File: src/rtl/multiword_comparator.sv
// Sequential multi-word magnitude comparator.
// Operands A and B are streamed one WIDTH-bit word pair per cycle, most
// significant word first. Only the first word (MSW) is compared signed when
// is_signed is set; the remaining words are always unsigned. The first
// difference found decides the result. The equal/greater/less/len_err flags
// are registered and held until the next out_valid pulse.
module multiword_comparator #(
  parameter int WIDTH     = 8,
  parameter int MAX_WORDS = 4
) (
  input  logic             clk,
  input  logic             rst,
  input  logic             in_valid,
  input  logic             in_last,
  input  logic             is_signed,
  input  logic [WIDTH-1:0] A,
  input  logic [WIDTH-1:0] B,
  output logic             out_valid,
  output logic             is_equal,
  output logic             is_great,
  output logic             is_less,
  output logic             len_err
);

  localparam int CW = $clog2(MAX_WORDS + 1);
  localparam logic [CW-1:0] MAXW_C = CW'(MAX_WORDS);

  typedef enum logic [1:0] {
    S_IDLE  = 2'd0,
    S_ACCUM = 2'd1,
    S_DROP  = 2'd2
  } state_t;

  typedef enum logic [1:0] {
    DEC_EQ = 2'd0,
    DEC_GT = 2'd1,
    DEC_LT = 2'd2
  } dec_t;

  // Compare one word pair. sgn selects two's-complement interpretation.
  function automatic dec_t cmp_word(input logic [WIDTH-1:0] a,
                                    input logic [WIDTH-1:0] b,
                                    input logic             sgn);
    dec_t d;
    d = DEC_EQ;
    if (sgn) begin
      if ($signed(a) > $signed(b))      d = DEC_GT;
      else if ($signed(a) < $signed(b)) d = DEC_LT;
    end else begin
      if (a > b)      d = DEC_GT;
      else if (a < b) d = DEC_LT;
    end
    return d;
  endfunction

  state_t          r_state;
  state_t          w_state_nxt;
  logic [CW-1:0]   r_count;
  logic [CW-1:0]   w_count_nxt;
  dec_t            r_dec;
  dec_t            w_dec_nxt;
  dec_t            w_word_dec;
  logic            w_fire;
  logic            w_ovf;

  // Sequencer state, word count and running decision.
  always_ff @(posedge clk) begin
    if (rst) begin
      r_state <= S_IDLE;
      r_count <= '0;
      r_dec   <= DEC_EQ;
    end else begin
      r_state <= w_state_nxt;
      r_count <= w_count_nxt;
      r_dec   <= w_dec_nxt;
    end
  end

  // Next-state logic: decision update, length tracking, result strobes.
  always_comb begin
    w_state_nxt = r_state;
    w_count_nxt = r_count;
    w_dec_nxt   = r_dec;
    w_fire      = 1'b0;
    w_ovf       = 1'b0;
    // The sign only matters on the first word; lower words are magnitudes.
    w_word_dec  = cmp_word(A, B, (r_state == S_IDLE) ? is_signed : 1'b0);

    if (in_valid) begin
      case (r_state)
        S_IDLE: begin
          w_dec_nxt   = w_word_dec;
          w_count_nxt = CW'(1);
          if (in_last) begin
            w_fire = 1'b1;
          end else if (MAX_WORDS == 1) begin
            w_fire      = 1'b1;
            w_ovf       = 1'b1;
            w_state_nxt = S_DROP;
          end else begin
            w_state_nxt = S_ACCUM;
          end
        end
        S_ACCUM: begin
          // Once a higher word differs, lower words cannot change the outcome.
          if (r_dec == DEC_EQ) w_dec_nxt = w_word_dec;
          w_count_nxt = r_count + CW'(1);
          if (in_last) begin
            w_fire      = 1'b1;
            w_state_nxt = S_IDLE;
          end else if (w_count_nxt == MAXW_C) begin
            w_fire      = 1'b1;
            w_ovf       = 1'b1;
            w_state_nxt = S_DROP;
          end
        end
        S_DROP: begin
          // Tail of an over-long operand: swallow words until the last one.
          if (in_last) w_state_nxt = S_IDLE;
        end
        default: begin
          w_state_nxt = S_IDLE;
        end
      endcase
    end
  end

  // Registered result flags, updated only when a result is produced.
  always_ff @(posedge clk) begin
    if (rst) begin
      out_valid <= 1'b0;
      is_equal  <= 1'b0;
      is_great  <= 1'b0;
      is_less   <= 1'b0;
      len_err   <= 1'b0;
    end else begin
      out_valid <= w_fire;
      if (w_fire) begin
        is_equal <= (w_dec_nxt == DEC_EQ);
        is_great <= (w_dec_nxt == DEC_GT);
        is_less  <= (w_dec_nxt == DEC_LT);
        len_err  <= w_ovf;
      end
    end
  end

endmodule
File: config.mk
export PLATFORM = asap7
export DESIGN_NAME = multiword_comparator
export DESIGN_NICKNAME = d
export VERILOG_FILES = /design/src/rtl/multiword_comparator.sv
export SDC_FILE = /design/constraint.sdc
export NUM_CORES = 1
export LEC_CHECK = 0
export BUFFER_PORTS_ARGS = -buffer_cell BUFx2_ASAP7_75t_R
export CAP_MARGIN = 0
export CORE_MARGIN = 1
export CORE_UTILIZATION = 31
export CORNER = WC
export CTS_BUF_LIST = BUFx2_ASAP7_75t_R
export CTS_CLUSTER_DIAMETER = 20
export CTS_CLUSTER_SIZE = 12
export DETAILED_ROUTE_END_ITERATION = 10
export GPL_ROUTABILITY_DRIVEN = 0
export SETUP_SLACK_MARGIN = 50.0
export SYNTH_ARGS = -nofsm -noshare
export SYNTH_HDL_FRONTEND = slang
export SYNTH_SLANG_ARGS = --single-unit
File: constraint.sdc
# times in ps, capacitances in fF
create_clock -name clk -period 850 [get_ports clk]
set_input_delay 42.5 -clock clk [delete_from_list [all_inputs] [get_ports clk]]
set_output_delay 42.5 -clock clk [all_outputs]
set_load 1 [all_outputs]
File: asap7_excerpts/config.mk
# Excerpt of asap7/config.mk
# A value set with ?= is a default, which the design's own settings replace.
export DONT_USE_CELLS          = *x1p*_ASAP7* *xp*_ASAP7*
export DONT_USE_CELLS          += SDF* ICG*
export IO_PLACER_H             ?= M4
export IO_PLACER_V             ?= M5
export MIN_ROUTING_LAYER       ?= M2
export MIN_CLK_ROUTING_LAYER   ?= M4
export MAX_ROUTING_LAYER       ?= M7
File: asap7_excerpts/tech.lef
# Excerpt of asap7/lef/asap7_tech_1x_201209.lef
LAYER M2
  TYPE ROUTING ;
  DIRECTION HORIZONTAL ;
  WIDTH 0.018 ;
  PITCH 0.045 0.036 ;
END M2
LAYER M3
  TYPE ROUTING ;
  DIRECTION VERTICAL ;
  PITCH 0.036 ;
  WIDTH 0.018 ;
END M3
LAYER M4
  TYPE ROUTING ;
  DIRECTION HORIZONTAL ;
  PITCH 0.048 ;
  WIDTH 0.024 ;
END M4
LAYER M5
  TYPE ROUTING ;
  DIRECTION VERTICAL ;
  PITCH 0.048 ;
  WIDTH 0.024 ;
END M5
LAYER M6
  TYPE ROUTING ;
  DIRECTION HORIZONTAL ;
  PITCH 0.064 ;
  WIDTH 0.032 ;
END M6
LAYER M7
  TYPE ROUTING ;
  DIRECTION VERTICAL ;
  PITCH 0.064 ;
  WIDTH 0.032 ;
  TYPE ROUTING ;
  DIRECTION VERTICAL ;
END M7
# Excerpt of asap7/lef/asap7sc7p5t_28_R_1x_220121a.lef
SITE asap7sc7p5t
  CLASS CORE ;
  SIZE 0.054 BY 0.270 ;
END asap7sc7p5t
File: asap7_excerpts/setRC.tcl
# Excerpt of asap7/setRC.tcl
# kohm/um and fF/um, for estimates until the routed wires are extracted.
set_layer_rc -layer M2 -resistance 4.62311E-02 -capacitance 1.84542E-01
set_layer_rc -layer M3 -resistance 3.63251E-02 -capacitance 1.53955E-01
set_layer_rc -layer M4 -resistance 2.03083E-02 -capacitance 1.89434E-01
set_layer_rc -layer M5 -resistance 1.93005E-02 -capacitance 1.71593E-01
set_layer_rc -layer M6 -resistance 1.18619E-02 -capacitance 1.76146E-01
set_layer_rc -layer M7 -resistance 1.25311E-02 -capacitance 1.47030E-01
set_wire_rc -signal -resistance 3.23151E-02 -capacitance 1.73323E-01
set_wire_rc -clock -resistance 5.13971E-02 -capacitance 1.44549E-01
File: asap7_excerpts/cells.lib
/* Excerpt of the cell library that the flow read, with its values unchanged. It holds, for a
   selection of cell families, the type with the most total area after synthesis of the first run.
   It also covers part of the worst setup path after synthesis of the first run. Some of that path's
   arcs have their delay table, in full. Where several tables fit an arc's edges, the slowest sets
   its delay; tables that set no delay on this path are left out. Units and nominal conditions, the
   same in each file, are given once. Other cells, attributes and tables are omitted. */
/* asap7/lib/NLDM/asap7sc7p5t_AO_RVT_SS_nldm_211120.lib.gz */
library (asap7sc7p5t_AO_RVT_SS_nldm_211120) {
  delay_model : table_lookup;
  capacitive_load_unit (1,ff);
  leakage_power_unit : "1pW";
  time_unit : "1ps";
  voltage_unit : "1V";
  input_threshold_pct_fall : 50;
  input_threshold_pct_rise : 50;
  nom_temperature : 100;
  nom_voltage : 0.63;
  output_threshold_pct_fall : 50;
  output_threshold_pct_rise : 50;
  slew_lower_threshold_pct_fall : 10;
  slew_lower_threshold_pct_rise : 10;
  slew_upper_threshold_pct_fall : 90;
  slew_upper_threshold_pct_rise : 90;
  operating_conditions (PVT_0P63V_100C) {
    process : 1;
    temperature : 100;
    voltage : 0.63;
  }
  lu_table_template (delay_template_7x7_x1) {
    variable_1 : input_net_transition;
    variable_2 : total_output_net_capacitance;
  }
  cell (AO21x1_ASAP7_75t_R) {
    area : 0.08748;
    leakage_power () {
      value : 1595.57;
    }
    pin (Y) {
      direction : output;
      function : "(A1 * A2) + (B)";
    }
    pin (A1) {
      direction : input;
      capacitance : 0.514506;
    }
    pin (A2) {
      direction : input;
      capacitance : 0.528252;
    }
    pin (B) {
      direction : input;
      capacitance : 0.529141;
    }
  }
  cell (AO32x1_ASAP7_75t_R) {
    area : 0.11664;
    pin (Y) {
      direction : output;
      function : "(A1 * A2 * A3) + (B1 * B2)";
      timing () {
        related_pin : "A3";
        timing_sense : positive_unate;
        timing_type : combinational;
        when : "(A1 * A2 * B1 * !B2)";
        cell_fall (delay_template_7x7_x1) {
          index_1 ("5, 10, 20, 40, 80, 160, 320");
          index_2 ("0.72, 1.44, 2.88, 5.76, 11.52, 23.04, 46.08");
          values ( \
            "44.4939, 49.8004, 58.4965, 73.722, 102.257, 158.285, 269.835", \
            "45.9461, 51.251, 59.9809, 75.2034, 103.741, 159.765, 271.318", \
            "48.4796, 53.771, 62.5539, 77.7741, 106.299, 162.331, 273.888", \
            "53.504, 58.8017, 67.57, 82.8114, 111.348, 167.387, 278.94", \
            "62.8079, 68.22, 76.9669, 92.2749, 120.799, 176.807, 288.352", \
            "76.1935, 81.9208, 91.1528, 106.802, 135.668, 191.775, 303.288", \
            "96.0535, 102.379, 112.27, 128.566, 157.689, 214.072, 325.856" \
          );
        }
      }
    }
    pin (A1) {
      direction : input;
      capacitance : 0.466978;
    }
    pin (A2) {
      direction : input;
      capacitance : 0.382854;
    }
    pin (A3) {
      direction : input;
      capacitance : 0.431154;
    }
    pin (B1) {
      direction : input;
      capacitance : 0.415392;
    }
    pin (B2) {
      direction : input;
      capacitance : 0.373094;
    }
  }
}
/* asap7/lib/NLDM/asap7sc7p5t_INVBUF_RVT_SS_nldm_220122.lib.gz */
library (asap7sc7p5t_INVBUF_RVT_SS_nldm_211120) {
  cell (INVx1_ASAP7_75t_R) {
    area : 0.04374;
    leakage_power () {
      value : 707.158;
    }
    pin (Y) {
      direction : output;
      function : "!A";
    }
    pin (A) {
      direction : input;
      capacitance : 0.578766;
    }
  }
}
/* asap7/lib/NLDM/asap7sc7p5t_SEQ_RVT_SS_nldm_220123.lib */
library (asap7sc7p5t_SEQ_RVT_SS_nldm_220123) {
  cell (DFFHQNx1_ASAP7_75t_R) {
    area : 0.2916;
    leakage_power () {
      value : 3148.24;
    }
    pin (QN) {
      direction : output;
      function : "IQN";
    }
    pin (CLK) {
      direction : input;
      capacitance : 0.446638;
    }
    pin (D) {
      direction : input;
      capacitance : 0.524726;
    }
    ff (IQN,IQNN) {
      clocked_on : "CLK";
      next_state : "!D";
    }
  }
}
/* asap7/lib/NLDM/asap7sc7p5t_SIMPLE_RVT_SS_nldm_211120.lib.gz */
library (asap7sc7p5t_SIMPLE_RVT_SS_nldm_211120) {
  lu_table_template (delay_template_7x7_x1) {
    variable_1 : input_net_transition;
    variable_2 : total_output_net_capacitance;
  }
  cell (AND3x1_ASAP7_75t_R) {
    area : 0.08748;
    pin (Y) {
      direction : output;
      function : "(A * B * C)";
      timing () {
        related_pin : "A";
        timing_sense : positive_unate;
        timing_type : combinational;
        cell_rise (delay_template_7x7_x1) {
          index_1 ("5, 10, 20, 40, 80, 160, 320");
          index_2 ("0.72, 1.44, 2.88, 5.76, 11.52, 23.04, 46.08");
          values ( \
            "32.363, 38.2503, 48.4639, 67.4339, 104.471, 178.087, 325.214", \
            "33.5846, 39.4372, 49.68, 68.6199, 105.639, 179.299, 326.463", \
            "36.3848, 42.2546, 52.4902, 71.4648, 108.483, 182.143, 329.266", \
            "42.2451, 48.0964, 58.3239, 77.2968, 114.34, 188.013, 335.146", \
            "51.2541, 57.2655, 67.7861, 86.8712, 123.962, 197.656, 344.785", \
            "64.2065, 70.3738, 81.1003, 100.238, 137.65, 211.459, 358.514", \
            "83.2078, 89.9313, 100.73, 120.083, 157.588, 231.931, 379.383" \
          );
        }
      }
    }
    pin (A) {
      direction : input;
      capacitance : 0.548668;
    }
    pin (B) {
      direction : input;
      capacitance : 0.511133;
    }
    pin (C) {
      direction : input;
      capacitance : 0.510343;
    }
  }
}
## Word level (Yosys, flattened, before mapping)

Cells that the tools add are included.

- Add/subtract/negate cells: 1
- Reduce and logical (&&, ||, !) cells: 6
- Multiplexer cells: 23
- Equal/unequal tests: 8
- Order comparisons: 4

Operators with widths:

| operator | number |
|---|---|
| $mux 2 | 11 |
| $gt 8x8->1 | 2 |
| $lt 8x8->1 | 2 |
| $mux 1 | 8 |
| $logic_not 2->1 | 3 |
| $pmux 2 s3 | 1 |
| $pmux 3 s2 | 1 |
| $eq 2x1->1 const B | 2 |
| $eq 2x2->1 const B | 2 |
| $ne 2x2->1 const B | 2 |
| $pmux 2 s2 | 1 |
| $reduce_and 4->1 | 1 |
| $add 3x1->3 const B | 1 |
| $eq 3x3->1 const B | 1 |
| $ne 3x3->1 const B | 1 |
| $pmux 1 s2 | 1 |
| $reduce_and 2->1 | 1 |
| $reduce_bool 2->1 | 1 |

- Logic and storage cells: 50
- Output and inout port bits: 5
- Register bits: 12

## Depth between registers and ports, before layout

Gate-level depths: netlist of the first run.

- Word-level depth: 8
- Gate-level depth with buffers: 8
- Depth with buffers taken out: 7

## Worst setup path before layout of the first run

Ideal clock, no wire load.

- Path type: reg-to-reg
- Start: reg r_state[1]
- End: reg is_great
- Slack: 484.4 ps
- Path buffers: 1
- Stages on the path, launching flop included: 7
- Setup time: 8.2 ps
- Data required time: 841.8 ps
- Arrival: 357.4 ps
- Cell sequence: DFFHQNx1 > AND3x1 > INVx1 > OR4x2 > AO21x1 > AO32x1 > BUFx3

- Longest elaborated chain between the ends: 7
- Elaborated cells between the ends (all ways): 10
- Classes of those cells: 2 x eq/ne; 7 x mux; 1 x reduce/logical

Ends and longest elaborated chain:

| item | RTL line | text |
|---|---|---|
| from (decl) | 56 | `state_t r_state;` |
| from (signal assigned) | 73 | `r_state <= w_state_nxt;` |
| $logic_not 2->1 | 87, 90 |  |
| $mux 1 | 87 | `w_word_dec = cmp_word(A, B, (r_state == S_IDLE) ? is_signed : 1'b0);` |
| $mux 2 | 46 | `if (sgn) begin` |
| $mux 2 | 106 | `if (r_dec == DEC_EQ) w_dec_nxt = w_word_dec;` |
| $pmux 2 s2 | 90 | `case (r_state)` |
| $mux 2 | 89 | `if (in_valid) begin` |
| $eq 2x1->1 | 140 | `is_great <= (w_dec_nxt == DEC_GT);` |
| to (signal assigned) | 140 |  |
| to (decl) | 20 | `output logic is_great,` |

Parallel ways exist; a longest one is shown, timed or not.
A chain may end at the register's enable or synchronous reset.

## Final worst setup path of the first run

- Start: reg r_state[0]
- End: reg is_great

Same word-level chain as after synthesis.

## Use of the excerpt's cells after synthesis of the first run

Cells by type:

| library cell | number | area of all instances (sq um) |
|---|---|---|
| DFFHQNx1 | 12 | 3.499 |
| AO21x1 | 12 | 1.050 |
| INVx1 | 22 | 0.962 |
| AND3x1 | 5 | 0.437 |
| AO32x1 | 3 | 0.350 |
| other types (24) | 69 | 8.034 |
| total | 123 | 14.332 |

## Worst setup path after synthesis of the first run, arc by arc

Ideal clock, no wire load.

- Path type: reg-to-reg
- Launch clock arrival: 0.0 ps

Arc by arc:

| library cell | arc | edge in and out | input transition (ps) | fanout | load (fF) | arc delay (ps) | arrival at the output (ps) |
|---|---|---|---|---|---|---|---|
| DFFHQNx1 | CLK -> QN | rise -> rise | 0.0 | 4 | 2.93 | 87.6 | 87.6 |
| AND3x1 | A -> Y | rise -> rise | 59.6 | 3 | 2.20 | 58.1 | 145.7 |
| INVx1 | A -> Y | rise -> fall | 41.1 | 1 | 0.52 | 16.6 | 162.3 |
| OR4x2 | D -> Y | fall -> fall | 16.5 | 4 | 3.07 | 80.9 | 243.2 |
| AO21x1 | A1 -> Y | fall -> fall | 37.1 | 2 | 0.92 | 40.4 | 283.6 |
| AO32x1 | A3 -> Y | fall -> fall | 17.5 | 1 | 0.59 | 46.9 | 330.4 |
| BUFx3 | A -> Y | fall -> fall | 17.4 | 1 | 0.52 | 27.0 | 357.4 |

- Arrival: 357.4 ps
- Data required time: 841.8 ps
- Slack: 484.4 ps

==> results of run 1 <==
[power groups by stage]
stage	combinational (uW)	clock, uW	sequential, uW
floorplan	8.46	0	14.8
finish	10.8	7.61	14.5
CTS	10.8	7.81	14.5
detailed placement	10.8	0	15.0
global route	11.3	8.17	14.5
global placement	10.7	0	15.0
[state kept, by name, indices dropped and copies added (netlist names)]
register   cells
len_err        1
is_great       1
is_less        1
r_dec          2
out_valid      1
r_count        3
r_state        2
is_equal       1
[how the worst min path moves through the flow]
stage | to | startpoint
floorplan | r_state[0] | in_valid
global placement | r_count[2] | rst
detailed placement | r_count[2] | rst
CTS | r_count[2] | rst
global route | r_count[2] | rst
finish | r_count[2] | rst
[through the flow]
| step | instance area, sq um | hold slack [ps] | total power [uW] | worst slack, ps | cells |
|---|---|---|---|---|---|
| finish | 17.3 | 5.36 | 32.9 | 443 | 194 |
| CTS | 17.3 | 5.20 | 33.1 | 442 | 194 |
| global placement | 17.0 | 79.1 | 25.7 | 456 | 190 |
| global route | 17.3 | 6.10 | 34.0 | 433 | 194 |
| floorplan | 14.3 | 63.6 | 23.3 | 484 | 123 |
| detailed placement | 17.0 | 78.9 | 25.8 | 449 | 190 |
[cells in the mapped netlist (5+ instances only)]
cell type and count:
DFFHQNx1 12, AO21x1 12, AND2x2 8, NOR2x1 6, AND3x1 5, INVx1 22, OA21x2 9
[logic make-up after synthesis]
group	synth area share
compound gates	0.339
flops	0.244
buf+inv	0.114
xor+xnor	0.0936
simple gates	0.210
[layer usage]
layer | global-route usage | vias to the layer above | wire [um] | part of all wire
M1 | - | 460 | - | -
M2 | 0.0794 | 558 | 97 | 0.39
M3 | 0.0808 | 45 | 114 | 0.46
M4 | 0.0172 | 22 | 15 | 0.060
M5 | 0.0241 | 0 | 22 | 0.088
M6 | 0 | 0 | 0 | 0
M7 | 0 | - | 0 | 0
[placed cells by master (no fill, tap or decap)]
cell type | synthesis | layout
AND2x2 | 8 | 8
AND2x6 | 1 | 1
AND3x1 | 5 | 5
AND4x1 | 1 | 1
AND4x2 | 1 | 1
AND5x1 | 1 | 1
AO21x1 | 12 | 12
AO221x1 | 2 | 2
AO221x2 | 1 | 1
AO22x1 | 1 | 1
AO32x1 | 3 | 3
AOI21x1 | 4 | 4
BUFx2 | 4 | 28
DFFHQNx1 | 12 | 12
INVx1 | 22 | 22
INVx2 | 2 | 3
NAND2x1 | 3 | 3
NOR2x1 | 6 | 6
OA211x2 | 4 | 4
OA21x2 | 9 | 9
OA22x2 | 1 | 1
OA31x2 | 4 | 4
OR3x1 | 4 | 4
OR4x1 | 1 | 1
OR4x2 | 1 | 1
XNOR2x1 | 4 | 4
XNOR2x2 | 4 | 4
[layout make-up]
cell class | instances | area [sq um]
Fill cell | 248 | 26.5
Multi-Input combinational cell | 81 | 9.20
Sequential cell | 12 | 3.50
Timing Repair Buffer | 25 | 1.82
Tap cell | 48 | 1.40
Inverter | 24 | 1.08
Clock buffer | 3 | 0.219
Clock inverter | 1 | 0.0583
==> impl_metrics.json, run 1 <==
{
  "timing.rr.start": "r_state[0]",
  "synth_ff_type": "DFFHQNx1",
  "max_freq_mhz": 2460,
  "critPathTopFamily": "simple AND/OR/NAND/NOR gates",
  "netlist_area_sq_um": 14.3,
  "grt_pass1_wl_um": 418,
  "seqPwrFrac": 0.441,
  "outcome": "completed",
  "wl_per_cell_um": 1.29,
  "cts-root-buf": "BUFx2",
  "cts_setup_buffers": 0,
  "yosysSeqAreaShare": 0.244,
  "synth_nets": 144,
  "drtAntennaViolNets": 0,
  "finish.utilization": 0.395,
  "start_util": 0.328,
  "fin_crit_ps": 407,
  "worstSetupStartpointType": "flop",
  "r2r_cells": 5,
  "cp_cell_sequence": "AND3x1, INVx1, OR4x2, AO21x1, AO32x1",
  "worstSetupEndpoint": "is_great",
  "die_w_um": 8.80,
  "vias_per_cell": 5.59,
  "nets": 168,
  "io_pins": 26,
  "numCtsBuffers": 3,
  "postCtsResizedCells": 0,
  "portBuffers": 25,
  "initialDrtViolationCount": 35,
  "min_period_over_period": 0.479,
  "clockBufferDepth": 2,
  "max_stage_delay_ps": 140,
  "synthCells": 123,
  "vias": 1085,
  "p_int_uw": 22.9,
  "drc_errors": 0,
  "postCtsHoldBufs": 0,
  "crit_type": "reg -> reg",
  "ctsHtreeMaxLevel": 1,
  "synth-seq-cells": 12,
  "hold_viol": 0,
  "drive_gt1_frac": 0.445,
  "cap_violations": 0,
  "tightestPinTransition_ps": 141,
  "hold_class": "in -> reg",
  "worst-path-stages": 5,
  "slowest_stage": "DFFHQNx1",
  "powerDensity_nw_per_um2": 1900,
  "p_comb_frac": 0.328,
  "n_antenna_cell": 0,
  "max-vdd-ir-drop_mv": 0.380,
  "dr.pass1.iters": 3,
  "syn_avg_cell_area_sq_um": 0.117,
  "rr_endpoint": "is_great",
  "p_switching_uw": 9.85,
  "grt_max_degree": 13,
  "die_y_um": 8.80,
  "cts_tree": "built",
  "placementRows": 24,
  "ys_types": 29,
  "dieArea_sq_um": 77.4,
  "yosys_warnings": 1,
  "rsz0062_at_grt": "false",
  "clk_latency_ps": 61,
  "synth.top_cell.area_share": 0.244,
  "p_leak_uw": 0.184,
  "crit_start": "r_state[0]",
  "cp_max_fo": 12,
  "synth-async-reset-ratio": 0,
  "switching_share": 0.300,
  "grt_overflow_total": 0,
  "max-slew-margin-rel": 0.560,
  "pwr-share-clk": 0.232,
  "grt_usage": 0.0412,
  "synth_largest_area_cell": "DFFHQNx1",
  "area_growth_pct": 20.6,
  "rrSetupSlack_ps": 443,
  "dp_hpwl_um": 212,
  "skew_ps": 4.63,
  "timing.critical_path.buf_inv": 1,
  "worstPathArrival_ps": 465,
  "core_sq_um": 43.7,
  "slew_viol_final": 0,
  "setup_viol": 0,
  "clkTransAtPathRegs_ps": 38,
  "first_global_vias": 1087,
  "min_path_cells": 2,
  "drt-total-wl_um": 250,
  "required_ps": 908,
  "synth_area_leaders": "DFFHQNx1 (24%), AO21x1 (7.3%), INVx1 (6.7%), OA21x2 (6.4%), OA31x2 (6.1%)",
  "end_kind": "flop",
  "setup_tns_ps": 0,
  "cts.sinks": 12
}
No activity file was read; power rests on OpenSTA's default activity.
==> run 2: changes to the inputs <==
==> constraint.sdc (replaced) <==
# times in ps, capacitances in fF
create_clock -name clk -period 351 [get_ports clk]
set_input_delay 17.55 -clock clk [delete_from_list [all_inputs] [get_ports clk]]
set_output_delay 17.55 -clock clk [all_outputs]
set_load 1 [all_outputs]
==> impl_metrics.json, run 2 (synthesized netlist as in run 1, its figures left out) <==
{
  "dieArea_sq_um": 77.4,
  "outcome": "completed",
  "core_sq_um": 43.7,
  "initialDrtViolationCount": 9,
  "max_freq_mhz": 3030,
  "numCtsBuffers": 3,
  "drive_gt1_frac": 0.503,
  "max-vdd-ir-drop_mv": 0.867,
  "cts.sinks": 12,
  "skew_ps": 5.49,
  "p_leak_uw": 0.207,
  "nets": 183,
  "regMostFlops": "r_count",
  "worstPathArrival_ps": 387,
  "rsz0062_at_grt": "true",
  "wl_per_cell_um": 1.25,
  "vias_per_cell": 5.43,
  "finish.utilization": 0.427,
  "slew_viol_final": 0,
  "tightestPinTransition_ps": 61.7,
  "dr_wl_m4_um": 17,
  "layout_commonest_cell": "BUFx2",
  "crit_type": "reg -> reg",
  "max-slew-margin-rel": 0.807,
  "cp_max_fo": 3,
  "fin_crit_ps": 330,
  "hold_class": "in -> reg",
  "top_regs": "r_count: 3 flops, r_dec: 2 flops, r_state: 2 flops",
  "die_y_um": 8.80,
  "min_period_over_period": 0.942,
  "placementRows": 24,
  "portBuffers": 25,
  "io_pins": 26,
  "powerDensity_nw_per_um2": 4420,
  "dp_hpwl_um": 224,
  "wl_m3_um": 134,
  "grt_pass1_wl_um": 458,
  "n_antenna_cell": 0,
  "grt_overflow_total": 0,
  "end_kind": "flop",
  "drtAntennaViolNets": 0,
  "drt-total-wl_um": 262,
  "cts-root-buf": "BUFx2",
  "drc_errors": 0,
  "layout_common_cells": "BUFx2 (39), INVx1 (22), AO21x1 (12), DFFHQNx1 (12), OA21x2 (9)",
  "m2_length_um": 93,
  "cap_violations": 0,
  "worstSetupStartpointType": "flop",
  "required_ps": 408,
  "cts_tree": "built",
  "setup_viol": 0,
  "clockBufferDepth": 2,
  "grt_max_degree": 12,
  "area_growth_pct": 30.3,
  "vias": 1134,
  "total_power_uw": 82.5,
  "die_w_um": 8.80,
  "clk_latency_ps": 62,
  "largest_register_ffs": 3,
  "hold_viol": 0,
  "start_util": 0.328,
  "first_global_vias": 1235,
  "clkTransAtPathRegs_ps": 39,
  "dr.pass1.iters": 2,
  "ctsHtreeMaxLevel": 1,
  "grt_usage": 0.0447
}
[run 2: cell count changes in the layout (fill, tap and decap cells not counted), sizes merged]
cell / before / now
BUF: 28 / 43
[run 2: layer usage]
metal	GRT usage	vias to the layer above	part of all wire
M7	0	-	0
M6	0	0	0
M5	0.0275	0	0.065
M4	0.00965	16	0.065
M3	0.0965	45	0.51
M2	0.0828	582	0.35
M1	-	491	-
[run 2: metrics by stage]
step           setup TNS (ps)  cell area, sq um  hold slack, ps  std cells  setup WS [ps]
2_1_floorplan           -1.15              14.3            38.7        123          -1.15
3_3_place_gp            -23.6              17.9            53.1        201          -8.76
3_5_place_dp            -34.6              17.9            53.1        201          -12.6
4_1_cts                     0              18.5            3.07        209           17.8
5_1_grt                     0              18.7            2.86        209           8.87
6_report                    0              18.7            2.53        209           20.5
[run 2: final cells by class]
cell class	instances	area [sq um]
well taps	48	1.40
inverters	24	1.08
flip-flops and latches	12	3.50
fillers	227	25.1
repair buffers	40	3.21
multi-input cells	81	9.21
clock inverters	1	0.0583
clock buffers	3	0.219
[run 2: path summary, 6_finish.rpt]
| path | start | endpoint | slack (ps) | cells after the start |
|---|---|---|---|---|
| worst max register to register | r_state[1] | is_great | 21 | 5 |
| worst max-delay path | r_state[1] | is_great | 21 | 5 |
| worst min register to register | is_great | is_great | 94 | 2 |
| worst min-delay path | rst | r_count[2] | 3 | 3 |
[run 2: report_power, final]
part | switching (uW) | internal, uW
logic | 12.6 | 16.7
clock network | 11.0 | 7.42
registers | 0.883 | 33.7
total | 24.5 | 57.8
[run 2: critical path: stages, from the launching register on]
cell      delay [ps]
DFFHQNx1          96
AND2x6            48
OA211x2           53
OA31x2            47
AO21x1            37
AO32x1            44
[run 2: timing repair]
action | in CTS | in global routing
setup endpoints to repair | 5 | 7
hold endpoints to repair | 3 | 0
setup buffers | 2 | 0
pin swaps | 2 | 2
gates cloned | 0 | 0
gates resized for setup | 1 | 4
hold buffers | 2 | 0
==> run 3: changes to the inputs <==
==> constraint.sdc (replaced) <==
# times in ps, capacitances in fF
create_clock -name clk -period 310 [get_ports clk]
set_input_delay 15.5 -clock clk [delete_from_list [all_inputs] [get_ports clk]]
set_output_delay 15.5 -clock clk [all_outputs]
set_load 1 [all_outputs]
==> impl_metrics.json, run 3 (synthesized netlist as in run 1, its figures left out) <==
{
  "drt-total-wl_um": 286,
  "drtAntennaViolNets": 0,
  "nets": 198,
  "max-vdd-ir-drop_mv": 0.997,
  "ctsHtreeMaxLevel": 1,
  "critPathTopFamily": "simple AND/OR/NAND/NOR gates",
  "end_kind": "flop",
  "first_global_vias": 1199,
  "dp_hpwl_um": 232,
  "dieArea_sq_um": 77.4,
  "rsz0062_at_grt": "true",
  "n_antenna_cell": 0,
  "required_ps": 367,
  "grt_usage": 0.0477,
  "area_growth_pct": 38.9,
  "min_path_cells": 3,
  "numCtsBuffers": 3,
  "setup_tns_ps": -52.9,
  "dr.pass1.iters": 4,
  "timing.critical_path.buf_inv": 1,
  "finish.instance_area_sq_um": 19.9,
  "top_regs": "r_count: 3 flops, r_dec: 2 flops, r_state: 2 flops",
  "violations": "setup timing",
  "r2r_cells": 5,
  "portBuffers": 25,
  "layout_common_cells": "BUFx2 (51), INVx1 (22), AO21x1 (12), DFFHQNx1 (12), OA21x2 (9)",
  "clk_latency_ps": 62,
  "vias": 1230,
  "hold_class": "in -> reg",
  "die_w_um": 8.80,
  "cap_violations": 0,
  "max_stage_delay_ps": 94,
  "max-slew-margin-rel": 0.825,
  "drc_errors": 0,
  "die_y_um": 8.80,
  "min_period_over_period": 1.06,
  "initialDrtViolationCount": 46,
  "vias_per_cell": 5.49,
  "crit_type": "reg -> reg",
  "powerDensity_nw_per_um2": 4780,
  "dpl_cell_area_sq_um": 18.6,
  "setup_viol": 6,
  "io_pins": 26,
  "worstPathArrival_ps": 385,
  "max_freq_mhz": 3060,
  "worstSetupStartpointType": "flop",
  "tightestPinTransition_ps": 56.1,
  "regMostFlops": "r_count",
  "clkTransAtPathRegs_ps": 37,
  "outcome": "complete, but fails checks",
  "clockBufferDepth": 2,
  "p_leak_uw": 0.231,
  "cp_cell_sequence": "AND3x2, INVx1, OR4x2, AO21x1, AO32x1",
  "start_util": 0.328,
  "slowest_stage": "DFFHQNx1",
  "core_sq_um": 43.7,
  "worst_slack_ps": -17.3,
  "worst-path-stages": 5,
  "drive_gt1_frac": 0.557,
  "grt_pass1_wl_um": 478,
  "cts-root-buf": "BUFx2",
  "largest_register_ffs": 3,
  "cts.sinks": 12,
  "cp_max_fo": 4,
  "skew_ps": 5.37,
  "grt_max_degree": 8,
  "grt_overflow_total": 0,
  "slew_viol_final": 0,
  "cts_tree": "built",
  "fin_crit_ps": 327,
  "hold_viol": 0,
  "layout_commonest_cell": "BUFx2",
  "placementRows": 24,
  "wl_per_cell_um": 1.28
}
==> run 3: worst paths after layout <==
check                                   to  startpoint  slack, ps
worst max register to register    is_great  r_state[1]        -17
worst min-delay path            r_state[0]    in_valid          2
worst max-delay path              is_great  r_state[1]        -17
worst min register to register    is_great    is_great         96
==> run 3: layout make-up <==
type | count | area (sq um)
multi-input cells | 81 | 9.39
clock buffers | 3 | 0.219
repair buffers | 55 | 4.26
inverters | 24 | 1.08
flip-flops and latches | 12 | 3.50
fillers | 226 | 23.8
clock inverters | 1 | 0.0583
well taps | 48 | 1.40
==> run 3: what timing repair did <==
item / in CTS / in global routing
cloned: 0 / 0
endpoints found under the setup margin: 12 / 12
setup buffers: 7 / 1
endpoints found under the hold margin: 3 / 0
resized for setup: 8 / 2
pin swaps: 3 / 3
hold buffers: 1 / 0
==> run 3: power breakdown <==
part           internal, uW  total [uW]  leakage [uW]  switching [uW]
Clock                  8.39        20.7       0.00354            12.3
Combinational          20.0        35.4         0.196            15.2
Sequential             38.2        39.1        0.0317           0.848
==> run 3: routing by layer <==
metal,global-route usage,wire length [um],vias up
M1,-,-,521
M7,0,0,-
M5,0.0253,18,2
M3,0.0890,129,65
M4,0.0193,24,22
M2,0.100,114,620
M6,0,0,0
==> run 3: worst min-delay path: cells and delay by family <==
kind | cells | cell delay [ps]
and+or+nand+nor | 1 | 12
buffers and inverters | 1 | 27
AOI/OAI and AO/OA | 1 | 34
==> run 3: through the flow <==
step	setup WS [ps]	util	instances	hold slack (ps)	power, uW
2_1_floorplan	-42.1	-	123	36.6	63.9
3_3_place_gp	-47.0	0.426	211	51.6	73.9
3_5_place_dp	-52.6	0.426	211	52.1	74.3
4_1_cts	-17.3	0.452	223	1.27	95.3
5_1_grt	-24.6	0.455	224	0.780	98.4
6_report	-17.3	0.455	224	1.67	95.2
